`src/rtl/uart_rx_deserializer.sv`:
```
// uart_rx_deserializer: 8N1 serial receiver with a 2-flop input synchroniser and a one-byte valid/ready holding register.
module uart_rx_deserializer #(
   parameter int CLKS_PER_BIT = 10416,
   parameter int DATA_BITS    = 8
) (
   input  logic                 clk,
   input  logic                 reset,
   input  logic                 rs232_rx,
   output logic [DATA_BITS-1:0] rx_data,
   output logic                 rx_valid,
   input  logic                 rx_ready,
   output logic                 frame_err,
   output logic                 overrun,
   output logic                 busy
);
   localparam int CW = $clog2(CLKS_PER_BIT);
   localparam int BW = $clog2(DATA_BITS + 1);
   localparam logic [CW-1:0] HALF = CW'(CLKS_PER_BIT / 2 - 1);
   localparam logic [CW-1:0] FULL = CW'(CLKS_PER_BIT - 1);
   localparam logic [BW-1:0] LAST = BW'(DATA_BITS - 1);
   typedef enum logic [2:0] {IDLE, START, DATA, STOP, BRK} state_t;
   state_t state, nxt;
   logic s1, rx_s;
   logic [CW-1:0] cnt;
   logic [BW-1:0] bitcnt;
   logic [DATA_BITS-1:0] shreg;
   logic half, full, deliver, bad_stop;
   assign busy = state != IDLE;
   always_comb begin
      half = cnt == HALF;
      full = cnt == FULL;
      deliver = state == STOP && full && rx_s;
      bad_stop = state == STOP && full && !rx_s;
      nxt = state;
      case (state)
         IDLE:    nxt = rx_s ? IDLE : START;
         START:   nxt = half ? (rx_s ? IDLE : DATA) : START;
         DATA:    nxt = full && bitcnt == LAST ? STOP : DATA;
         STOP:    nxt = full ? (rx_s ? IDLE : BRK) : STOP;
         BRK:     nxt = rx_s ? IDLE : BRK;
         default: nxt = IDLE;
      endcase
   end
   always_ff @(posedge clk or posedge reset) begin
      if (reset) begin
         s1 <= 1'b1;
         rx_s <= 1'b1;
         state <= IDLE;
         cnt <= '0;
         bitcnt <= '0;
         shreg <= '0;
         rx_data <= '0;
         rx_valid <= 1'b0;
         frame_err <= 1'b0;
         overrun <= 1'b0;
      end else begin
         s1 <= rs232_rx;
         rx_s <= s1;
         state <= nxt;
         cnt <= (nxt != state || full) ? '0 : cnt + CW'(1);
         bitcnt <= state == DATA ? (full ? bitcnt + BW'(1) : bitcnt) : '0;
         if (state == DATA && full) shreg <= {rx_s, shreg[DATA_BITS-1:1]};
         frame_err <= bad_stop;
         // a delivery into a full register that is not being drained drops the new byte
         overrun <= deliver && rx_valid && !rx_ready;
         rx_valid <= deliver || (rx_valid && !rx_ready);
         if (deliver && (!rx_valid || rx_ready)) rx_data <= shreg;
      end
   end
endmodule

```
`config.mk`:
```
export PLATFORM = asap7
export DESIGN_NAME = uart_rx_deserializer
export DESIGN_NICKNAME = d
export VERILOG_FILES = /design/src/rtl/uart_rx_deserializer.sv
export SDC_FILE = /design/constraint.sdc
export NUM_CORES = 1
export LEC_CHECK = 0
export BUFFER_PORTS_ARGS = -buffer_cell BUFx2_ASAP7_75t_R
export CORE_MARGIN = 1.2
export CORE_UTILIZATION = 60
export CORNER = TC
export DETAILED_ROUTE_END_ITERATION = 7
export PLACE_DENSITY = 0.81
export SLEW_MARGIN = 20
export SYNTH_ARGS = -nofsm -noshare
export SYNTH_HDL_FRONTEND = slang
export SYNTH_SLANG_ARGS = --single-unit
```
`constraint.sdc`:
```
# times in ps, capacitances in fF
create_clock -name clk -period 400 [get_ports clk]
set_input_delay 40 -clock clk [delete_from_list [all_inputs] [get_ports clk]]
set_output_delay 40 -clock clk [all_outputs]
set_load 3 [all_outputs]
```
==> impl_metrics.tcl, run 1 <==
set metrics [dict create \
    start_kind "flop" \
    avgSynthCellArea_sq_um 0.151 \
    r2r_slack_ps 17 \
    use_m2 0.166 \
    grt_pass1_vias 1815 \
    multi_input_area_sq_um 13.3 \
    finalCriticalPeriod_ps 383 \
    cp_max_fo 14 \
    diodes 0 \
    wl_m4_microns 46 \
    hold_path_class "in2reg" \
    grt_util_all_layers 0.0707 \
    top_usage_layer "M2" \
    remaining_drc_errors 0 \
    die_area_sq_um 91.6 \
    synth_cells 205 \
    synth.area.top_cells "DFFASRHQNx1, AOI21x1, AND2x2" \
    ant_nets 0 \
    rsz0062_at_grt "false" \
    pwr_density_cell_mw_per_mm2 4100 \
    nets 275 \
    core_sq_um 50.0 \
    clockBufferDepth 2 \
    p_sw_frac 0.313 \
    m4_usage 0.0215 \
    p_int_w 0.000102 \
    max_freq_mhz 2610 \
    switchingPower_w 0.0000466 \
    register_area_sq_um 15.9 \
    critPathArrivalTime_ps 434 \
    grt_overflow 0 \
    cts_root_buffer "BUFx2" \
    synth.lib_cells_used.distinct 24 \
    viasPerCell 6.22 \
    drt_wl_total_microns 467 \
    dp_hpwl_microns 348 \
    path_class "reg2reg" \
    grt_max_degree 28 \
    initial_core_util 0.617 \
    dr.pass1.iters 4 \
    outcome "completed" \
    period_share 0.958 \
    die_x_microns 9.57 \
    cts_sinks 42 \
    setup_tns_ps 0 \
    maxSlewHeadroom 0.577 \
    p_leak_nw 28.1 \
    end_kind "flop" \
    io_pins 16 \
    drtIter0Drc 30 \
    cts_buffers 5 \
    comb_power_share 0.047 \
    tightest_slew_ps 135 \
    cts_max_level 2 \
    setup_viol 0 \
    ys_ff_latch 42 \
    netlist.area_leader.share 0.516 \
    wl_m3_microns 226 \
    place.gp.congestion 0.541 \
    fillCellCount 252 \
    wl_m2_microns 181 \
    netlist_area_sq_um 30.9 \
    yosysSeqAreaShare 0.516 \
    slew_violations 0 \
    grt_pass1_wl_microns 813 \
    yosys_warnings 1 \
    power.share.sequential 0.527 \
    path_clk_slew_ps 40 \
    clock_power_share 0.427 \
    fin_util 0.725 \
    die_height_microns 9.57 \
    clk_latency_ps 56 \
    m3_usage 0.134 \
    hold_violations 0 \
    peakVddDrop_mv 1.32 \
    num_vias 2014 \
    maxCapViolations 0 \
    drive_above_1_share 0.290 \
    finClkSkew_ps 6.62 \
    std_cell_rows 26 \
    area_growth_pct 17.6 \
    crit_required_ps 451 \
    wl_per_cell_microns 1.44 \
    postCtsSetupBuffers 0 \
    cts_tree "built" \
    portBuffers 15 \
    synth_top_area_cell "DFFASRHQNx1" \
]
## timing repair
action	in CTS	in global routing
setup endpoints to repair	0	12
resized for setup	0	1
hold endpoints to repair	3	0
hold buffers	3	0
## layer usage
| layer | part of all wire | vias up |
|---|---|---|
| M5 | 0.026 | 0 |
| M3 | 0.48 | 129 |
| M4 | 0.099 | 14 |
| M6 | 0 | 0 |
| M1 | - | 779 |
| M7 | 0 | - |
| M2 | 0.39 | 1092 |
## layout make-up
class                           count  area share
Multi-Input combinational cell    129       0.367
Inverter                           27      0.0325
Timing Repair Buffer               24      0.0506
Tap cell                           52      0.0418
Sequential cell                    42       0.439
Clock buffer                        6      0.0149
Clock inverter                      2     0.00402
Tie cell                           42      0.0506
## registers in the layout (all words and copies together), names as in the netlist, 3 cells and up
register  flops
cnt          14
shreg         8
rx_data       8
state         3
bitcnt        4
## Yosys cell counts, drive strengths merged
master     count
AOI21         16
OA21           6
NAND2         13
BUF            6
OR3           13
OR5            3
AND3          15
XNOR2          2
OA211         11
AND5           2
NOR3           4
DFFASRHQN     42
TIEHI          1
OR2            6
INV           27
AO21           1
AND2          18
OAI21          4
NOR2           5
AND4           3
OR4            4
XOR2           3
## stage by stage
step	hold slack, ps	cell area (sq um)	power (W)	cells	setup slack [ps]
5_1_grt	3.64	36.3	0.000154	324	7.83
4_1_cts	3.42	36.2	0.000149	324	3.55
3_3_place_gp	45.5	35.3	0.0000877	313	18.6
2_1_floorplan	29.6	32.7	0.0000865	246	26.5
3_5_place_dp	45.6	35.3	0.0000878	313	11.0
6_report	5.56	36.3	0.000149	324	17.0
## path summary, 6_finish.rpt
path / start / endpoint / depth (start not counted)
min reg2reg: s1 / rx_s / 1
min: rx_ready / rx_valid / 3
max in group asynchronous: reset / rx_valid / 3
max: cnt[3] / cnt[7] / 6
min in group asynchronous: reset / cnt[13] / 2
max reg2reg: cnt[3] / cnt[7] / 6
## kinds of logic (layout without fill, tap and decap cells)
family | count (synthesis) | after routing | share of synthesized area
AOI/OAI and AO/OA | 38 | 38 | 0.140
xor gates and xnor gates | 5 | 5 | 0.0260
buffers and inverters | 33 | 59 | 0.0557
DFF | 42 | 42 | 0.516
other | 1 | 42 | 0.00142
and+or+nand+nor | 86 | 86 | 0.261
## power groups by stage
stage,Combinational (W),Sequential [W],Clock [W]
final,0.00000699,0.0000784,0.0000635
after global routing,0.00000765,0.0000784,0.0000680
after CTS,0.00000687,0.0000784,0.0000640
after detailed placement,0.00000639,0.0000814,0
after global placement,0.00000630,0.0000814,0
after floorplan,0.00000505,0.0000814,0
## placed cells by master (no fill, tap or decap)
cell         Yosys  layout
AO21x1           1       1
NOR3x2           0       1
OR5x1            3       3
OR2x2            6       6
AND5x1           2       2
XOR2x2           3       3
BUFx3            2       6
AND3x1          15      15
INVx1           27      27
BUFx2            3      23
OA211x2         11      11
NOR2x1           5       5
OAI21x1          4       4
TIEHIx1          1      42
NOR3x1           4       3
DFFASRHQNx1     42      42
OR3x1           13      13
OA21x2           6       6
NAND2x1         13      13
INVx3            0       2
OR4x1            4       4
BUFx8            0       1
AOI21x1         16      16
XNOR2x2          2       2
AND4x1           3       3
AND2x2          18      18
## critical path: stages, from the launching register on
cell	delay [ps]
DFFASRHQNx1	78
OR4x1	55
OR5x1	61
OR4x1	48
OA211x2	49
OA21x2	44
OA211x2	42
No activity file was read; power rests on OpenSTA's default activity.
==> run 2: changes to the inputs <==
--- a/config.mk
+++ b/config.mk
@@ -9,6 +9,7 @@
 export CORE_MARGIN = 1.2
 export CORE_UTILIZATION = 60
 export CORNER = TC
+export CTS_BUF_LIST = BUFx8_ASAP7_75t_R
 export DETAILED_ROUTE_END_ITERATION = 7
 export PLACE_DENSITY = 0.81
 export SLEW_MARGIN = 20
==> run 2 against run 1 <==
Against the previous run:
- count of clock-buffer cells in the layout unchanged
- sequential power grew 1%
- critical endpoint unchanged
- critical path depth unchanged
- cell area increased by 1.0%
- core utilization increased by 0.73 points
- clock skew is 3.1 ps lower
- global-route usage hardly changed
- clock power is 49% higher
- via count rose by 1.5%
- first-iteration DRC count is 23% lower
- critical path type unchanged
==> impl_metrics.tcl, run 2 (synthesis results as in run 1) <==
set metrics [dict create \
    outcome "completed" \
    pwr_density_cell_mw_per_mm2 4920 \
    portBuffers 15 \
    std_cell_rows 26 \
    timing.hold.ws_ps 4.59 \
    min_path_cells 2 \
    register_area_sq_um 15.9 \
    die_area_sq_um 91.6 \
    dp_hpwl_microns 348 \
    die_x_microns 9.57 \
    drt_wl_total_microns 484 \
    viasPerCell 6.35 \
    finalCriticalPeriod_ps 383 \
    maxCapViolations 0 \
    largest_register "cnt" \
    top_regs "cnt: 14 flops, rx_data: 8 flops, shreg: 8 flops" \
    fillCellCount 250 \
    io_pins 16 \
    r2r_slack_ps 17 \
    end_kind "flop" \
    grt_pass1_vias 1809 \
    area_growth_pct 18.8 \
    drtIter0Drc 23 \
    peakVddDrop_mv 1.93 \
    placed_area_sq_um 35.3 \
    fin_util 0.733 \
    place.gp.congestion 0.541 \
    start_kind "flop" \
    cts_root_buffer "BUFx8" \
    dr.pass1.iters 3 \
    rsz0062_at_grt "false" \
    wl_per_cell_microns 1.50 \
    clk_latency_ps 49 \
    hold_path_class "in2reg" \
    die_height_microns 9.57 \
    cts_buffers 5 \
    core_sq_um 50.0 \
    initial_core_util 0.617 \
    cts_tree "built" \
    largest_reg_flops 14 \
    max_freq_mhz 2610 \
    final_cell_mix "DFFASRHQNx1, TIEHIx1, INVx1" \
    preCtsSetupSlack_ps 11.0 \
    p_leak_nw 28.8 \
    critPathArrivalTime_ps 425 \
    nets 273 \
    cts_max_level 2 \
    crit_required_ps 443 \
    grt_pass1_wl_microns 816 \
    path_clk_slew_ps 17 \
    hold_violations 0 \
    maxSlewHeadroom 0.583 \
    reg2reg_depth 6 \
    clockBufferDepth 2 \
    grt_max_degree 28 \
    layout_setup_ws_ps 17.2 \
    period_share 0.957 \
    cp_max_fo 14 \
    timing.rr.start "cnt[3]" \
    ant_nets 0 \
    multi_input_area_sq_um 13.3 \
    slew_violations 0 \
    path_class "reg2reg" \
    postCtsSetupBuffers 0 \
    min_from "rx_ready" \
    tightest_slew_ps 134 \
    num_vias 2044 \
    drive_above_1_share 0.285 \
    grt_overflow 0 \
    setup_viol 0 \
    hold_end "rx_valid" \
    cts_sinks 42 \
    remaining_drc_errors 0 \
    diodes 0 \
    worstReg2RegEnd "cnt[7]" \
    finClkSkew_ps 3.52 \
    grt_util_all_layers 0.0704 \
    setup_tns_ps 0 \
    fin_area_sq_um 36.7 \
]
run 2: area by class of cell:
cell class	instances	share of cell area
inverters	27	0.0322
clock inverters	2	0.00398
well taps	52	0.0414
flip-flops and latches	42	0.434
repair buffers	22	0.0461
clock buffers	6	0.0286
tie cells	42	0.0501
multi-input cells	129	0.363
run 2: worst max-delay path by stage:
stage	from	to	depth (start not counted)
2_1_floorplan	cnt[1]	cnt[6]	7
3_3_place_gp	cnt[3]	cnt[9]	6
3_5_place_dp	cnt[3]	cnt[13]	6
4_1_cts	cnt[3]	cnt[10]	6
5_1_grt	cnt[3]	cnt[9]	6
6_report	cnt[3]	cnt[7]	6
run 2: power by group:
group | switching (W) | internal, W | total [W] | leakage [nW]
Combinational | 0.00000574 | 0.000000890 | 0.00000665 | 20.5
Clock | 0.0000414 | 0.0000529 | 0.0000943 | 1.59
Sequential | 0.000000390 | 0.0000790 | 0.0000794 | 6.72
run 2: through the flow:
step | power [W] | std cells
2_1_floorplan | 0.0000865 | 246
3_3_place_gp | 0.0000877 | 313
3_5_place_dp | 0.0000878 | 313
4_1_cts | 0.000181 | 322
5_1_grt | 0.000186 | 322
6_report | 0.000180 | 322
run 2: worst max-delay path, cell delays in order, from the launching register on:
cell and delay [ps]:
DFFASRHQNx1 71, OR4x1 56, OR5x1 63, OR4x1 48, OA211x2 49, OA21x2 44, OA211x2 42
run 2: metal layers:
layer	wire [microns]	global-route usage	vias up
M1	-	-	775
M2	189	0.166	1140
M3	241	0.136	116
M4	43	0.0215	13
M5	10	0.0209	0
M6	0	0	0
M7	0	0	-
run 2: repair_timing:
action | in CTS | in global routing
hold endpoints to repair | 1 | 0
gates resized for setup | 0 | 1
endpoints found under the setup margin | 0 | 10
hold buffers | 1 | 0
